<file path="src/rtl/bs_pack_if.sv">
// -----------------------------------------------------------------------------
// bs_pack_if
// Bundles every bs_pack signal except clk and rstn.
//   Code input   : start_i, val_i, rdy_o, dat_i, len_i, lst_i
//   Adler input  : adler32_done_i, adler32_dat_i
//   Word output  : val_o, rdy_i, dat_o, byt_o, lst_o, done_o
// The signal names keep the packer's own _i/_o suffixes, which are seen from
// the packer's side. The slave modport is the packer. The master modport is
// the entropy coder together with the word sink.
// -----------------------------------------------------------------------------
interface bs_pack_if #(
  parameter int DATA_WD = 32,
  parameter int CODE_WD = 16
);
  localparam int LEN_WD = $clog2(CODE_WD + 1);
  localparam int BYT_WD = $clog2(DATA_WD / 8 + 1);

  logic                start_i;
  logic                val_i;
  logic                rdy_o;
  logic [CODE_WD-1:0]  dat_i;
  logic [LEN_WD-1:0]   len_i;
  logic                lst_i;
  logic                adler32_done_i;
  logic [31:0]         adler32_dat_i;
  logic                val_o;
  logic                rdy_i;
  logic [DATA_WD-1:0]  dat_o;
  logic [BYT_WD-1:0]   byt_o;
  logic                lst_o;
  logic                done_o;

  modport master (
    output start_i, val_i, dat_i, len_i, lst_i, adler32_done_i, adler32_dat_i, rdy_i,
    input  rdy_o, val_o, dat_o, byt_o, lst_o, done_o
  );

  modport slave (
    input  start_i, val_i, dat_i, len_i, lst_i, adler32_done_i, adler32_dat_i, rdy_i,
    output rdy_o, val_o, dat_o, byt_o, lst_o, done_o
  );
endinterface

</file>
<file path="src/rtl/bs_pack.sv">
// -----------------------------------------------------------------------------
// bs_pack
// Deflate bit packer. It packs LSB-first variable-length codes into DATA_WD-bit
// words. On the last code it pads the stream to a byte boundary. It then
// appends the Adler-32 checksum with the most significant byte first, and
// closes with a partial final word that carries a byte count.
//   clk  : clock, all state changes on the rising edge
//   rstn : asynchronous active-low reset
//   bus  : bs_pack_if.slave (code input, Adler capture, word output)
// -----------------------------------------------------------------------------
module bs_pack #(
  parameter int DATA_WD = 32,
  parameter int CODE_WD = 16,
  parameter int LEN_WD  = $clog2(CODE_WD + 1)
) (
  input  logic     clk,
  input  logic     rstn,
  bs_pack_if.slave bus
);
  localparam int BUF_WD = DATA_WD + CODE_WD;
  localparam int CNT_WD = $clog2(BUF_WD + 1);
  localparam int BYT_WD = $clog2(DATA_WD / 8 + 1);
  localparam logic [CNT_WD-1:0] WORD_BITS = CNT_WD'(DATA_WD);

  typedef enum logic [2:0] {
    S_IDLE, S_RUN, S_ALN, S_ADL, S_TRL, S_FLS, S_DONE
  } state_t;

  state_t              state_r;
  logic [BUF_WD-1:0]   buf_r;
  logic [CNT_WD-1:0]   cnt_r;
  logic [31:0]         adl_r;
  logic                adl_vld_r;
  logic [1:0]          trl_idx_r;

  logic                full, val_int, val, rdy, pop, push, trl_push;
  logic [LEN_WD-1:0]   len;
  logic [CODE_WD-1:0]  code_mask;
  logic [7:0]          trl_byte;
  logic [BUF_WD-1:0]   ins_bits, buf_pop, buf_nxt;
  logic [CNT_WD-1:0]   ins_len, cnt_pop, cnt_nxt, cnt_rnd;
  logic [BYT_WD-1:0]   byt;

  assign len  = bus.len_i;
  assign full = (cnt_r >= WORD_BITS);

  // In FLS the buffer may hold less than a full word, and that partial word
  // still has to leave.
  assign val_int = (state_r == S_FLS) ? (cnt_r != '0)
                 : ((state_r inside {S_RUN, S_ALN, S_ADL, S_TRL}) && full);
  // A word must not be handed out in the cycle in which start_i discards it.
  assign val      = val_int && !bus.start_i;
  assign pop      = val && bus.rdy_i;
  assign rdy      = (state_r == S_RUN) && (!full || bus.rdy_i);
  assign push     = bus.val_i && rdy;
  assign trl_push = (state_r == S_TRL) && (!full || pop);

  assign code_mask = ~({CODE_WD{1'b1}} << len);
  assign cnt_rnd   = (cnt_r + CNT_WD'(7)) & ~CNT_WD'(7);

  // NOTE: every variable written in an always_comb gets a default at the top
  // of the block. Without one, any path that skips an assignment infers a latch.
  always_comb begin
    trl_byte = adl_r[31:24];
    case (trl_idx_r)
      2'd1:    trl_byte = adl_r[23:16];
      2'd2:    trl_byte = adl_r[15:8];
      2'd3:    trl_byte = adl_r[7:0];
      default: trl_byte = adl_r[31:24];
    endcase
  end

  // Take out the outgoing word first, then append the new bits at the updated
  // fill point. This lets a push and a pop share one cycle.
  always_comb begin
    buf_pop  = buf_r;
    cnt_pop  = cnt_r;
    ins_bits = '0;
    ins_len  = '0;
    if (pop) begin
      buf_pop = buf_r >> DATA_WD;
      cnt_pop = full ? (cnt_r - WORD_BITS) : '0;
    end
    if (push) begin
      ins_bits = BUF_WD'(bus.dat_i & code_mask);
      ins_len  = CNT_WD'(len);
    end else if (trl_push) begin
      ins_bits = BUF_WD'(trl_byte);
      ins_len  = CNT_WD'(8);
    end
    buf_nxt = buf_pop | (ins_bits << cnt_pop);
    cnt_nxt = cnt_pop + ins_len;
  end

  // NOTE: all sequential state uses non-blocking assignments. A later
  // assignment in the same block overrides an earlier one, so the ALN
  // rounding below can override the default cnt_r update.
  always_ff @(posedge clk or negedge rstn) begin
    if (!rstn) begin
      state_r   <= S_IDLE;
      buf_r     <= '0;
      cnt_r     <= '0;
      adl_r     <= '0;
      adl_vld_r <= 1'b0;
      trl_idx_r <= '0;
    end else if (bus.start_i) begin
      state_r   <= S_RUN;
      buf_r     <= '0;
      cnt_r     <= '0;
      adl_vld_r <= 1'b0;
      trl_idx_r <= '0;
    end else begin
      buf_r <= buf_nxt;
      cnt_r <= cnt_nxt;
      if (bus.adler32_done_i && state_r != S_IDLE) begin
        adl_r     <= bus.adler32_dat_i;
        adl_vld_r <= 1'b1;
      end
      case (state_r)
        S_RUN: if (push && bus.lst_i) state_r <= S_ALN;
        // val_int is low here, so no pop or push changes cnt_r in this cycle.
        // The buffer bits above cnt_r are already zero, so the pad bits are
        // zero as well.
        S_ALN: if (!full) begin
          cnt_r   <= cnt_rnd;
          state_r <= S_ADL;
        end
        S_ADL: if (adl_vld_r) begin
          trl_idx_r <= '0;
          state_r   <= S_TRL;
        end
        S_TRL: if (trl_push) begin
          trl_idx_r <= trl_idx_r + 2'd1;
          if (trl_idx_r == 2'd3) state_r <= S_FLS;
        end
        S_FLS:   if (pop && cnt_r <= WORD_BITS) state_r <= S_DONE;
        S_DONE:  state_r <= S_IDLE;
        default: state_r <= state_r;
      endcase
    end
  end

  always_comb begin
    byt = '0;
    if (val) begin
      if (state_r == S_FLS && !full) byt = BYT_WD'(cnt_r >> 3);
      else                           byt = BYT_WD'(DATA_WD / 8);
    end
  end

  assign bus.rdy_o  = rdy;
  assign bus.val_o  = val;
  assign bus.dat_o  = buf_r[DATA_WD-1:0];
  assign bus.byt_o  = byt;
  assign bus.lst_o  = val && (state_r == S_FLS) && (cnt_r <= WORD_BITS);
  assign bus.done_o = (state_r == S_DONE);
endmodule

</file>
<file path="src/flat_wrapper.sv">
// flat-port wrapper written by rule: the top's interface ports become plain ports
module bs_pack_flat 
#(
  parameter int DATA_WD = 32,
  parameter int CODE_WD = 16,
  parameter int LEN_WD  = $clog2(CODE_WD + 1)
)
  (clk, rstn, bus_start_i, bus_val_i, bus_dat_i, bus_len_i, bus_lst_i, bus_adler32_done_i, bus_adler32_dat_i, bus_rdy_i, bus_rdy_o, bus_val_o, bus_dat_o, bus_byt_o, bus_lst_o, bus_done_o);
  bs_pack_if #(.DATA_WD(DATA_WD), .CODE_WD(CODE_WD)) bus_i ();
  input  logic clk;
  input  logic rstn;
  input wire logic [$bits(bus_i.start_i)-1:0] bus_start_i;
  input wire logic [$bits(bus_i.val_i)-1:0] bus_val_i;
  input wire logic [$bits(bus_i.dat_i)-1:0] bus_dat_i;
  input wire logic [$bits(bus_i.len_i)-1:0] bus_len_i;
  input wire logic [$bits(bus_i.lst_i)-1:0] bus_lst_i;
  input wire logic [$bits(bus_i.adler32_done_i)-1:0] bus_adler32_done_i;
  input wire logic [$bits(bus_i.adler32_dat_i)-1:0] bus_adler32_dat_i;
  input wire logic [$bits(bus_i.rdy_i)-1:0] bus_rdy_i;
  output wire logic [$bits(bus_i.rdy_o)-1:0] bus_rdy_o;
  output wire logic [$bits(bus_i.val_o)-1:0] bus_val_o;
  output wire logic [$bits(bus_i.dat_o)-1:0] bus_dat_o;
  output wire logic [$bits(bus_i.byt_o)-1:0] bus_byt_o;
  output wire logic [$bits(bus_i.lst_o)-1:0] bus_lst_o;
  output wire logic [$bits(bus_i.done_o)-1:0] bus_done_o;
  assign bus_i.start_i = bus_start_i;
  assign bus_i.val_i = bus_val_i;
  assign bus_i.dat_i = bus_dat_i;
  assign bus_i.len_i = bus_len_i;
  assign bus_i.lst_i = bus_lst_i;
  assign bus_i.adler32_done_i = bus_adler32_done_i;
  assign bus_i.adler32_dat_i = bus_adler32_dat_i;
  assign bus_i.rdy_i = bus_rdy_i;
  assign bus_rdy_o = bus_i.rdy_o;
  assign bus_val_o = bus_i.val_o;
  assign bus_dat_o = bus_i.dat_o;
  assign bus_byt_o = bus_i.byt_o;
  assign bus_lst_o = bus_i.lst_o;
  assign bus_done_o = bus_i.done_o;
  bs_pack #(.DATA_WD(DATA_WD), .CODE_WD(CODE_WD), .LEN_WD(LEN_WD)) u_core (.clk(clk), .rstn(rstn), .bus(bus_i));
endmodule
</file>
<file path="config.mk">
export PLATFORM = asap7
export DESIGN_NAME = bs_pack_flat
export DESIGN_NICKNAME = d
export VERILOG_FILES = /design/src/rtl/bs_pack_if.sv /design/src/rtl/bs_pack.sv /design/src/flat_wrapper.sv
export SDC_FILE = /design/constraint.sdc
export NUM_CORES = 1
export LEC_CHECK = 0
export BUFFER_PORTS_ARGS = -buffer_cell BUFx2_ASAP7_75t_R
export CAP_MARGIN = 30
export CORE_ASPECT_RATIO = 0.75
export CORE_MARGIN = 1.5
export CORE_UTILIZATION = 54
export CORNER = BC
export DETAILED_ROUTE_END_ITERATION = 10
export PLACE_DENSITY = 0.76
export SYNTH_ARGS = -nofsm -noshare
export SYNTH_HDL_FRONTEND = slang
export SYNTH_SLANG_ARGS = --single-unit
</file>
<file path="constraint.sdc">
# times in ps, capacitances in fF
create_clock -name clk -period 300 [get_ports clk]
set_input_delay 0 -clock clk [delete_from_list [all_inputs] [get_ports clk]]
set_output_delay 0 -clock clk [all_outputs]
set_load 5 [all_outputs]
</file>
==> results.cfg, run 1 <==
[setup_path]
r2r_cells = 11
cp_max_fo = 8
worst_setup_path_start_kind = flop
worstPathArrival_ps = 349
crit_path_end_kind = flop
path_class = reg2reg
worst-endpoint-required_ps = 347

[finish]
fin_util_pct = 68.4
syn_to_final_growth_pct = 24.8
nFillCells = 937
regArea_sq_um = 34.9
final_cell_mix = 220 x BUFx2, 92 x DFFASRHQNx1, 92 x TIEHIx1, 78 x INVx1, 71 x AO21x1
antenna_cells = 0
layout_commonest_cell = BUFx2
drive_gt1_share_pct = 47.4
multi_input_area_sq_um = 54.0
final_nets = 1141

[clock_network]
cts_root_buf = BUFx4
tritoncts = built
clock-sinks = 92
cts_buffers = 9
clk_pin_slew_ps = 23
insertion_delay_ps = 52
cts_buffer_depth = 2
htree_levels = 3

[pwr]
finalPower_mw = 2.59
p_int_mw = 1.44
clkPwrFrac_pct = 11.1
peakVddDrop_mv = 9.16
sw_frac_of_total_pct = 44.2
p_per_area_nw_per_um2 = 20900
seq_power_share_pct = 23.6
comb_power_share_pct = 65.3
switching_power_mw = 1.14
leakage_nw = 72.8

[yosys]
synth-xor-area-share_pct = 0.969
synth_warnings = 1
synth_comb_area_leader = compound AO/OA/AOI/OAI gates
synthArstFlopShare_pct = 100
synth_area_per_cell_sq_um = 0.129
yosys.area_share.adder_pct = 0.749
ys_ff_latch = 92
synth_top_flop_cell = DFFASRHQNx1
synthCells = 772
ys_seq_area_share_pct = 35.1
netlist_area_sq_um = 99.3
ys_types = 44
synthSimpleGateAreaFrac_pct = 23.5
synth_compound_area_share_pct = 28.9

[grt]
grt_pass1_vias = 7584
grt_max_degree = 47
grt_pass1_wl_mm = 4.05
overflow = 0
track_usage_pct = 11.6

[floorplanning]
die_w_um = 18.7
core_sq_um = 181
die_area_sq_um = 275
dieHeight_um = 14.7
rows = 43
start_util_pct = 54.8
ios = 99

[placement]
portBuffers = 98
gp_congestion = 0.611
dpl.hpwl_mm = 1.96

[outcome]
violations = setup timing
outcome = complete, but fails checks

[detailed_routing]
num_vias = 8872
routed_wirelength_mm = 2.68
ant_nets = 0
drtPass1Iterations = 4
drt-initial-drc-count = 361
routedWlPerCell_um = 2.29
remaining_drc_errors = 0
via_per_inst = 7.59

[sta]
postLayoutSetupSlackWorst_ps = -1.57
tightest_slew_ps = 124
drv_slew = 0
finClkSkew_ps = 3.99
setup_viol = 1
fin_crit_ps = 302
fin_crit_sh_pct = 101
rsz0062_at_grt = true
slew_headroom_pct = 61.4
final_hold_viol_count = 0
fmax_mhz = 3320

[min_path]
hold_class = in2reg
min_delay_path_depth = 5

[flow_run]
cap_violations = 0
==> path summary, 6_finish.rpt <==
check	start	end	slack, ps
setup / recovery	u_core.state_r[2]	u_core.buf_r[29]	-2
hold reg to reg	u_core.buf_r[37]	u_core.buf_r[37]	41
min in group asynchronous	rstn	u_core.buf_r[25]	3
hold / removal	bus_len_i[1]	u_core.cnt_r[1]	3
max in group asynchronous	rstn	u_core.adl_r[22]	263
setup reg to reg	u_core.state_r[2]	u_core.buf_r[29]	-2
==> power by group through the flow <==
stage | combinational (mW) | sequential, mW | clock [mW]
floorplan | 1.34 | 0.610 | 0
global placement | 1.56 | 0.621 | 0
detailed placement | 1.56 | 0.622 | 0
CTS | 1.63 | 0.611 | 0.288
global route | 1.74 | 0.618 | 0.301
finish | 1.69 | 0.612 | 0.287
==> metrics by stage <==
stage	hold slack, ps	setup WS, ps	cells	TNS (ps)	area, sq um
final	2.85	-1.57	1169	-1.57	124
after floorplan	-16.9	-19.9	863	-36.1	104
after global routing	2.56	-5.92	1169	-11.7	124
after detailed placement	11.3	5.18	1020	0	112
after CTS	0.276	0.0601	1158	0	123
after global placement	11.2	7.82	1020	0	112
==> repair_timing <==
item,CTS,global route
endpoints found under the hold margin,61,0
setup buffers,0,10
hold buffers,122,0
resized for setup,0,10
endpoints found under the setup margin,0,28
==> synthesized netlist by cell type, types with 2 or more instances <==
cell type	number	area, sq um
OA22x2	2	0.292
OR4x1	4	0.408
NOR2x1	37	3.24
OA31x2	4	0.875
BUFx4f	4	0.467
AO21x1	73	6.39
OAI22x1	5	0.729
BUFx3	6	0.525
AOI21x1	7	0.816
OAI21x1	7	0.816
AND3x2	2	0.204
AND4x1	10	1.02
FAx1	3	0.612
AOI22x1	5	0.729
NAND3x1	3	0.481
OR3x1	37	3.24
BUFx2	71	5.18
AO22x1	4	0.525
XOR2x2	2	0.321
BUFx6f	5	0.729
AND5x1	4	0.467
DFFASRHQNx1	92	34.9
INVx1	78	3.41
AND3x1	35	3.06
AO221x1	10	1.46
OA21x2	28	2.86
OR2x2	19	1.66
OA33x2	2	0.292
AO211x2	7	1.63
AO222x2	7	1.22
NAND2x1	47	4.11
AO32x1	20	2.33
XNOR2x2	4	0.642
AO31x2	3	0.700
OA211x2	56	6.53
AND2x2	61	5.34
==> per-layer routing <==
layer | track usage [%] | wire length, um | vias up
M7 | 0 | 0 | -
M6 | 0 | 0 | 0
M5 | 2.68 | 88 | 0
M4 | 4.69 | 498 | 92
M3 | 20.6 | 1170 | 944
M2 | 29.4 | 927 | 4631
M1 | - | - | 3205
==> state kept, by name, summed over array words and instances (netlist names) <==
name and cells:
u_core.adl_r 32, u_core.adl_vld_r 1, u_core.buf_r 48, u_core.cnt_r 6
u_core.state_r 3, u_core.trl_idx_r 2
==> kinds of logic after synthesis <==
family | Yosys count
other cells | 1
xor+xnor | 6
simple gates | 260
flops | 92
buf+inv | 166
fa+ha+maj | 4
compound gates | 243
==> worst max-delay path: stages, from the launching register on <==
cell	delay [ps]
DFFASRHQNx1	58
AND3x2	23
OR4x1	29
BUFx6f	19
OA21x2	22
INVx3	11
BUFx6f	17
NAND2x1	6
OA211x2	32
OR3x1	20
OA211x2	28
AO222x2	29
==> area by class of cell <==
cell class	instances	area share, %
tie cells	92	3.25
clock buffers	9	0.741
inverters	79	2.81
flip-flops and latches	92	28.1
clock inverters	7	0.941
repair buffers	291	18.5
multi-input cells	513	43.6
well taps	86	2.02
Note: power is estimated with default switching activity, not from simulation.
==> run 2, diff against run 1 <==
--- a/config.mk
+++ b/config.mk
@@ -13,6 +13,7 @@
 export CORNER = BC
 export DETAILED_ROUTE_END_ITERATION = 10
 export PLACE_DENSITY = 0.76
+export SKIP_LAST_GASP = 1
 export SYNTH_ARGS = -nofsm -noshare
 export SYNTH_HDL_FRONTEND = slang
 export SYNTH_SLANG_ARGS = --single-unit
==> run 2 against run 1 <==
The run still ends with setup timing unresolved. Largest cell class unchanged. Design area is essentially flat. Global-route usage stayed put. Flip-flop and latch count stayed put. Critical endpoint unchanged. Critical path type unchanged. Maximum frequency hardly changed. Critical path depth is the same.
==> results.cfg, run 2 (synthesized netlist as in run 1, its figures left out) <==
[outcome]
violations = setup timing
outcome = complete, but fails checks

[pwr]
peakVddDrop_mv = 9.16
leakage_nw = 72.7
switching_power_mw = 1.14
finalPower_mw = 2.59
p_per_area_nw_per_um2 = 20900
comb_power_share_pct = 65.2
seq_power_share_pct = 23.7
clkPwrFrac_pct = 11.1
sw_frac_of_total_pct = 44.2
p_int_mw = 1.44

[min_path]
hold_class = in2async

[setup_path]
cp_max_fo = 8
critPathTopFamily = compound AO/OA/AOI/OAI gates
r2r_end = u_core.buf_r[29]
crit_start = u_core.state_r[2]
worst_setup_path_start_kind = flop
cp.depth = 11
path_class = reg2reg
timing.rr.start = u_core.state_r[2]
worstPathArrival_ps = 349
worst-endpoint-required_ps = 348
crit_path_end = u_core.buf_r[29]
crit_path_cell_trace = AND3x2 > OR4x1 > BUFx6f > OA21x2 > INVx3 > BUFx6f > NAND2x1 > OA211x2 > OR3x1 > OA211x2 > AO222x2
worst-path-buf-inv = 3
r2r_cells = 11
r2r_setup_slack_ps = -2
cp_slowest_cell = DFFASRHQNx1
crit_path_end_kind = flop
critPathMaxStageDelay_ps = 58

[sta]
fin_crit_ps = 302
finClkSkew_ps = 4.05
fin_crit_sh_pct = 101
drv_slew = 0
setup_viol = 1
rsz0062_at_grt = true
tightest_slew_ps = 124
final_hold_viol_count = 0
setup_tns_ps = -1.65
postLayoutSetupSlackWorst_ps = -1.65
slew_headroom_pct = 61.4
fmax_mhz = 3320

[placement]
gp_congestion = 0.611
dpl.hpwl_mm = 1.96
portBuffers = 98
dp_cells = 1020
pre_cts_ws_ps = 5.18

[floorplanning]
die_area_sq_um = 275
rows = 43
start_util_pct = 54.8
dieHeight_um = 14.7
core_sq_um = 181
ios = 99
die_w_um = 18.7

[grt]
grt_pass1_wl_mm = 4.05
grt_pass1_vias = 7584
grt_max_degree = 47
track_usage_pct = 11.6
overflow = 0

[clock_network]
insertion_delay_ps = 52
cts_buffers = 9
clk_pin_slew_ps = 25
htree_levels = 3
clock-sinks = 92
cts_root_buf = BUFx4
cts_buffer_depth = 2
tritoncts = built

[finish]
antenna_cells = 0
largestRegisters = u_core.buf_r (48), u_core.adl_r (32), u_core.cnt_r (6)
syn_to_final_growth_pct = 24.8
drive_gt1_share_pct = 47.4
finalNonFillerCells = 1169
largest_reg_flops = 48
layout_commonest_cell = BUFx2
largest_register = u_core.buf_r
nFillCells = 936
final_nets = 1141
final_cell_mix = 221 x BUFx2, 92 x DFFASRHQNx1, 92 x TIEHIx1, 78 x INVx1, 71 x AO21x1

[detailed_routing]
ant_nets = 0
drt-initial-drc-count = 350
m3_length_mm = 1.17
num_vias = 8860
dr_wl_m4_um = 495
drtPass1Iterations = 4
routedWlPerCell_um = 2.29
wl_m2_um = 925
via_per_inst = 7.58
routed_wirelength_mm = 2.68
remaining_drc_errors = 0

[flow_run]
cap_violations = 0
## run 2: changes by cell type in the layout (fill, tap and decap cells not counted)
| cell | change |
|---|---|
| BUFx2 | +1 |
| BUFx6f | -1 |
| BUFx4f | +1 |
| BUFx3 | -1 |
## run 2: worst min-delay path by stage
| stage | end | slack (ps) | depth (start not counted) |
|---|---|---|---|
| final | u_core.buf_r[25] | 2 | 5 |
| after global routing | u_core.cnt_r[1] | 3 | 5 |
| after CTS | u_core.cnt_r[1] | 0.3 | 5 |
| after detailed placement | u_core.adl_r[4] | 11 | 1 |
| after global placement | u_core.adl_r[4] | 11 | 1 |
| after floorplan | u_core.adl_r[0] | -17 | 0 |
## run 2: metal layers
metal | up-vias | share of wire (%) | global-route usage, %
M7 | - | 0 | 0
M6 | 0 | 0 | 0
M5 | 0 | 3.3 | 2.68
M4 | 90 | 18 | 4.69
M3 | 936 | 44 | 20.6
M2 | 4629 | 35 | 29.4
M1 | 3205 | - | -
## run 2: timing repair
item,CTS,global route
hold endpoints to repair,61,0
setup endpoints to repair,0,28
setup buffers,0,10
hold buffers,122,0
gates resized for setup,0,8
## run 2: stage by stage
| step | instance area (sq um) | hold WS, ps | utilization (%) |
|---|---|---|---|
| 2_1_floorplan | 104 | -16.9 | - |
| 3_3_place_gp | 112 | 11.2 | 61.6 |
| 4_1_cts | 123 | 0.276 | 67.7 |
| 3_5_place_dp | 112 | 11.3 | 61.6 |
| 5_1_grt | 124 | 2.56 | 68.4 |
| 6_report | 124 | 2.46 | 68.4 |
## run 2: tightest hold or removal path, delay by kind of cell
kind / cells / cell delay (ps)
buffers and inverters: 5 / 82
## run 2: layout make-up
type | instances | area [sq um] | share of cell area, %
clock buffers | 9 | 0.919 | 0.741
clock inverters | 7 | 1.17 | 0.941
inverters | 79 | 3.48 | 2.81
multi-input cells | 513 | 54.0 | 43.6
flip-flops and latches | 92 | 34.9 | 28.1
well taps | 86 | 2.51 | 2.02
tie cells | 92 | 4.02 | 3.25
repair buffers | 291 | 22.9 | 18.5
## run 2: power by group through the flow
stage	Sequential [mW]	Combinational, mW	Clock, mW
floorplan	0.610	1.34	0
global placement	0.621	1.56	0
global route	0.618	1.74	0.301
finish	0.612	1.69	0.287
CTS	0.611	1.63	0.288
detailed placement	0.622	1.56	0
==> run 3, diff against run 2 <==
--- a/config.mk
+++ b/config.mk
@@ -6,13 +6,13 @@
 export NUM_CORES = 1
 export LEC_CHECK = 0
 export BUFFER_PORTS_ARGS = -buffer_cell BUFx2_ASAP7_75t_R
-export CAP_MARGIN = 30
 export CORE_ASPECT_RATIO = 0.75
 export CORE_MARGIN = 1.5
-export CORE_UTILIZATION = 54
+export CORE_UTILIZATION = 55
 export CORNER = BC
+export CTS_BUF_LIST = BUFx2_ASAP7_75t_R BUFx4_ASAP7_75t_R BUFx8_ASAP7_75t_R
 export DETAILED_ROUTE_END_ITERATION = 10
-export PLACE_DENSITY = 0.76
+export PLACE_DENSITY = 0.77
 export SKIP_LAST_GASP = 1
 export SYNTH_ARGS = -nofsm -noshare
 export SYNTH_HDL_FRONTEND = slang
==> run 3 against run 2 <==
The flow still finishes with violations (setup timing). Design area is 0.84% lower. Sequential power is 0.7% lower. Worst setup slack worse by 0.72 ps. Power is 1.3% lower. Critical path depth is 1 lower. Non-clock buffer count is 6 lower. Via count is 0.35% higher. Die area is 1.5% lower. Hold slack worse by 1.5 ps. Sequential share of layout area is 0.24 points higher. Critical endpoint is now u_core.buf_r[23]. Largest cell class unchanged.
==> results.cfg, run 3 (synthesized netlist as in run 1, its figures left out) <==
[finish]
fin_util_pct = 69.9
largestRegisters = u_core.buf_r (48), u_core.adl_r (32), u_core.cnt_r (6)
antenna_cells = 0
syn_to_final_growth_pct = 23.7
final_nets = 1135
drive_gt1_share_pct = 46.8
final_cell_mix = 221 x BUFx2, 92 x DFFASRHQNx1, 92 x TIEHIx1, 78 x INVx1, 73 x AO21x1
layout_commonest_cell = BUFx2
largest_reg_flops = 48
largest_register = u_core.buf_r

[floorplanning]
die_area_sq_um = 271
die_w_um = 18.5
dieHeight_um = 14.6
start_util_pct = 56.5
ios = 99
core_sq_um = 176
rows = 42

[setup_path]
worstPathArrival_ps = 349
r2r_cells = 10
r2r_end = u_core.buf_r[23]
timing.rr.start = u_core.state_r[1]
crit_path_end_kind = flop
r2r_setup_slack_ps = -2
critPathMaxStageDelay_ps = 56
worst-endpoint-required_ps = 347
cp_max_fo = 22
cp_slowest_cell = DFFASRHQNx1
path_class = reg2reg
crit_top_cell = OR3x1
crit_path_cell_trace = BUFx4f > OR2x2 > AND4x1 > AO21x1 > BUFx6f > OR3x1 > OA211x2 > OR3x1 > OA21x2 > AO222x2
worst_setup_path_start_kind = flop
crit_start = u_core.state_r[1]

[sta]
rsz0062_at_grt = true
fmax_mhz = 3310
finClkSkew_ps = 4.03
slew_headroom_pct = 58.6
fin_crit_sh_pct = 101
setup_viol = 4
tightest_slew_ps = 132
final_hold_viol_count = 0
drv_slew = 0
postLayoutSetupSlackWorst_ps = -2.37
whs_ps = 0.993
fin_crit_ps = 302
setup_tns_ps = -5.59

[clock_network]
cts_buffer_depth = 2
cts_buffers = 9
clk_pin_slew_ps = 21
cts_root_buf = BUFx4
insertion_delay_ps = 51
tritoncts = built
clock-sinks = 92
htree_levels = 3

[detailed_routing]
drt-initial-drc-count = 298
ant_nets = 0
via_per_inst = 7.66
routed_wirelength_mm = 2.67
routedWlPerCell_um = 2.30
num_vias = 8891
drtPass1Iterations = 4
remaining_drc_errors = 0

[min_path]
hold_class = in2async

[pwr]
leakage_nw = 71.9
p_per_area_nw_per_um2 = 20800
peakVddDrop_mv = 8.50
finalPower_mw = 2.55

[outcome]
outcome = complete, but fails checks
violations = setup timing

[grt]
grt_max_degree = 47
track_usage_pct = 11.8
overflow = 0
grt_pass1_vias = 7773
grt_pass1_wl_mm = 4.09

[placement]
gp_congestion = 0.616
dpl.hpwl_mm = 1.95
pre_cts_ws_ps = 0.730
portBuffers = 98

[flow_run]
cap_violations = 0
-- run 3: changes by cell type in the layout (fill, tap and decap cells not counted), sizes merged --
cell / previous run / this run
BUF: 300 / 295
CKINVDC: 2 / 1
-- run 3: critical path, delay by kind of cell (launching register included) --
family / cells / cell delay, ps
AND/OR/NAND/NOR: 4 / 89
AO/OA/AOI/OAI: 4 / 100
buffers and inverters: 2 / 44
flip-flops: 1 / 56
-- run 3: worst max-delay path by stage --
stage	cells past startpoint	to	slack [ps]
after global routing	13	u_core.cnt_r[4]	-6
after CTS	13	u_core.cnt_r[4]	0.3
after floorplan	15	u_core.cnt_r[4]	-20
final	10	u_core.buf_r[23]	-2
after detailed placement	12	u_core.cnt_r[4]	0.7
after global placement	12	u_core.cnt_r[4]	6
-- run 3: area by class of cell --
type	count	area (sq um)
inverters	79	3.50
clock buffers	10	1.09
repair buffers	285	22.2
well taps	84	2.45
flip-flops and latches	92	34.9
clock inverters	6	0.744
fillers	976	52.9
multi-input cells	513	54.0
tie cells	92	4.02
-- run 3: layer usage --
layer | GRT usage [%] | routed length, um | vias to the layer above
M4 | 4.96 | 520 | 66
M2 | 30.2 | 924 | 4693
M1 | - | - | 3192
M7 | 0 | 0 | -
M5 | 2.06 | 66 | 2
M6 | 0 | 1 | 0
M3 | 20.7 | 1160 | 938
-- run 3: what timing repair did --
action / 4_1_cts / 5_1_grt
hold endpoints to repair: 136 / 0
pin swaps: 1 / 7
setup buffers: 2 / 8
setup endpoints to repair: 1 / 19
resized for setup: 1 / 5
hold buffers: 123 / 0
-- run 3: power breakdown --
group / total (mW) / switching, mW / internal (mW)
clock network: 0.274 / 0.173 / 0.101
registers: 0.608 / 0.0716 / 0.537
logic: 1.67 / 0.876 / 0.795
-- run 3: stage by stage --
step	instances	area (sq um)
2_1_floorplan	863	104
3_5_place_dp	1012	111
5_1_grt	1161	123
4_1_cts	1153	122
6_report	1161	123
3_3_place_gp	1012	111
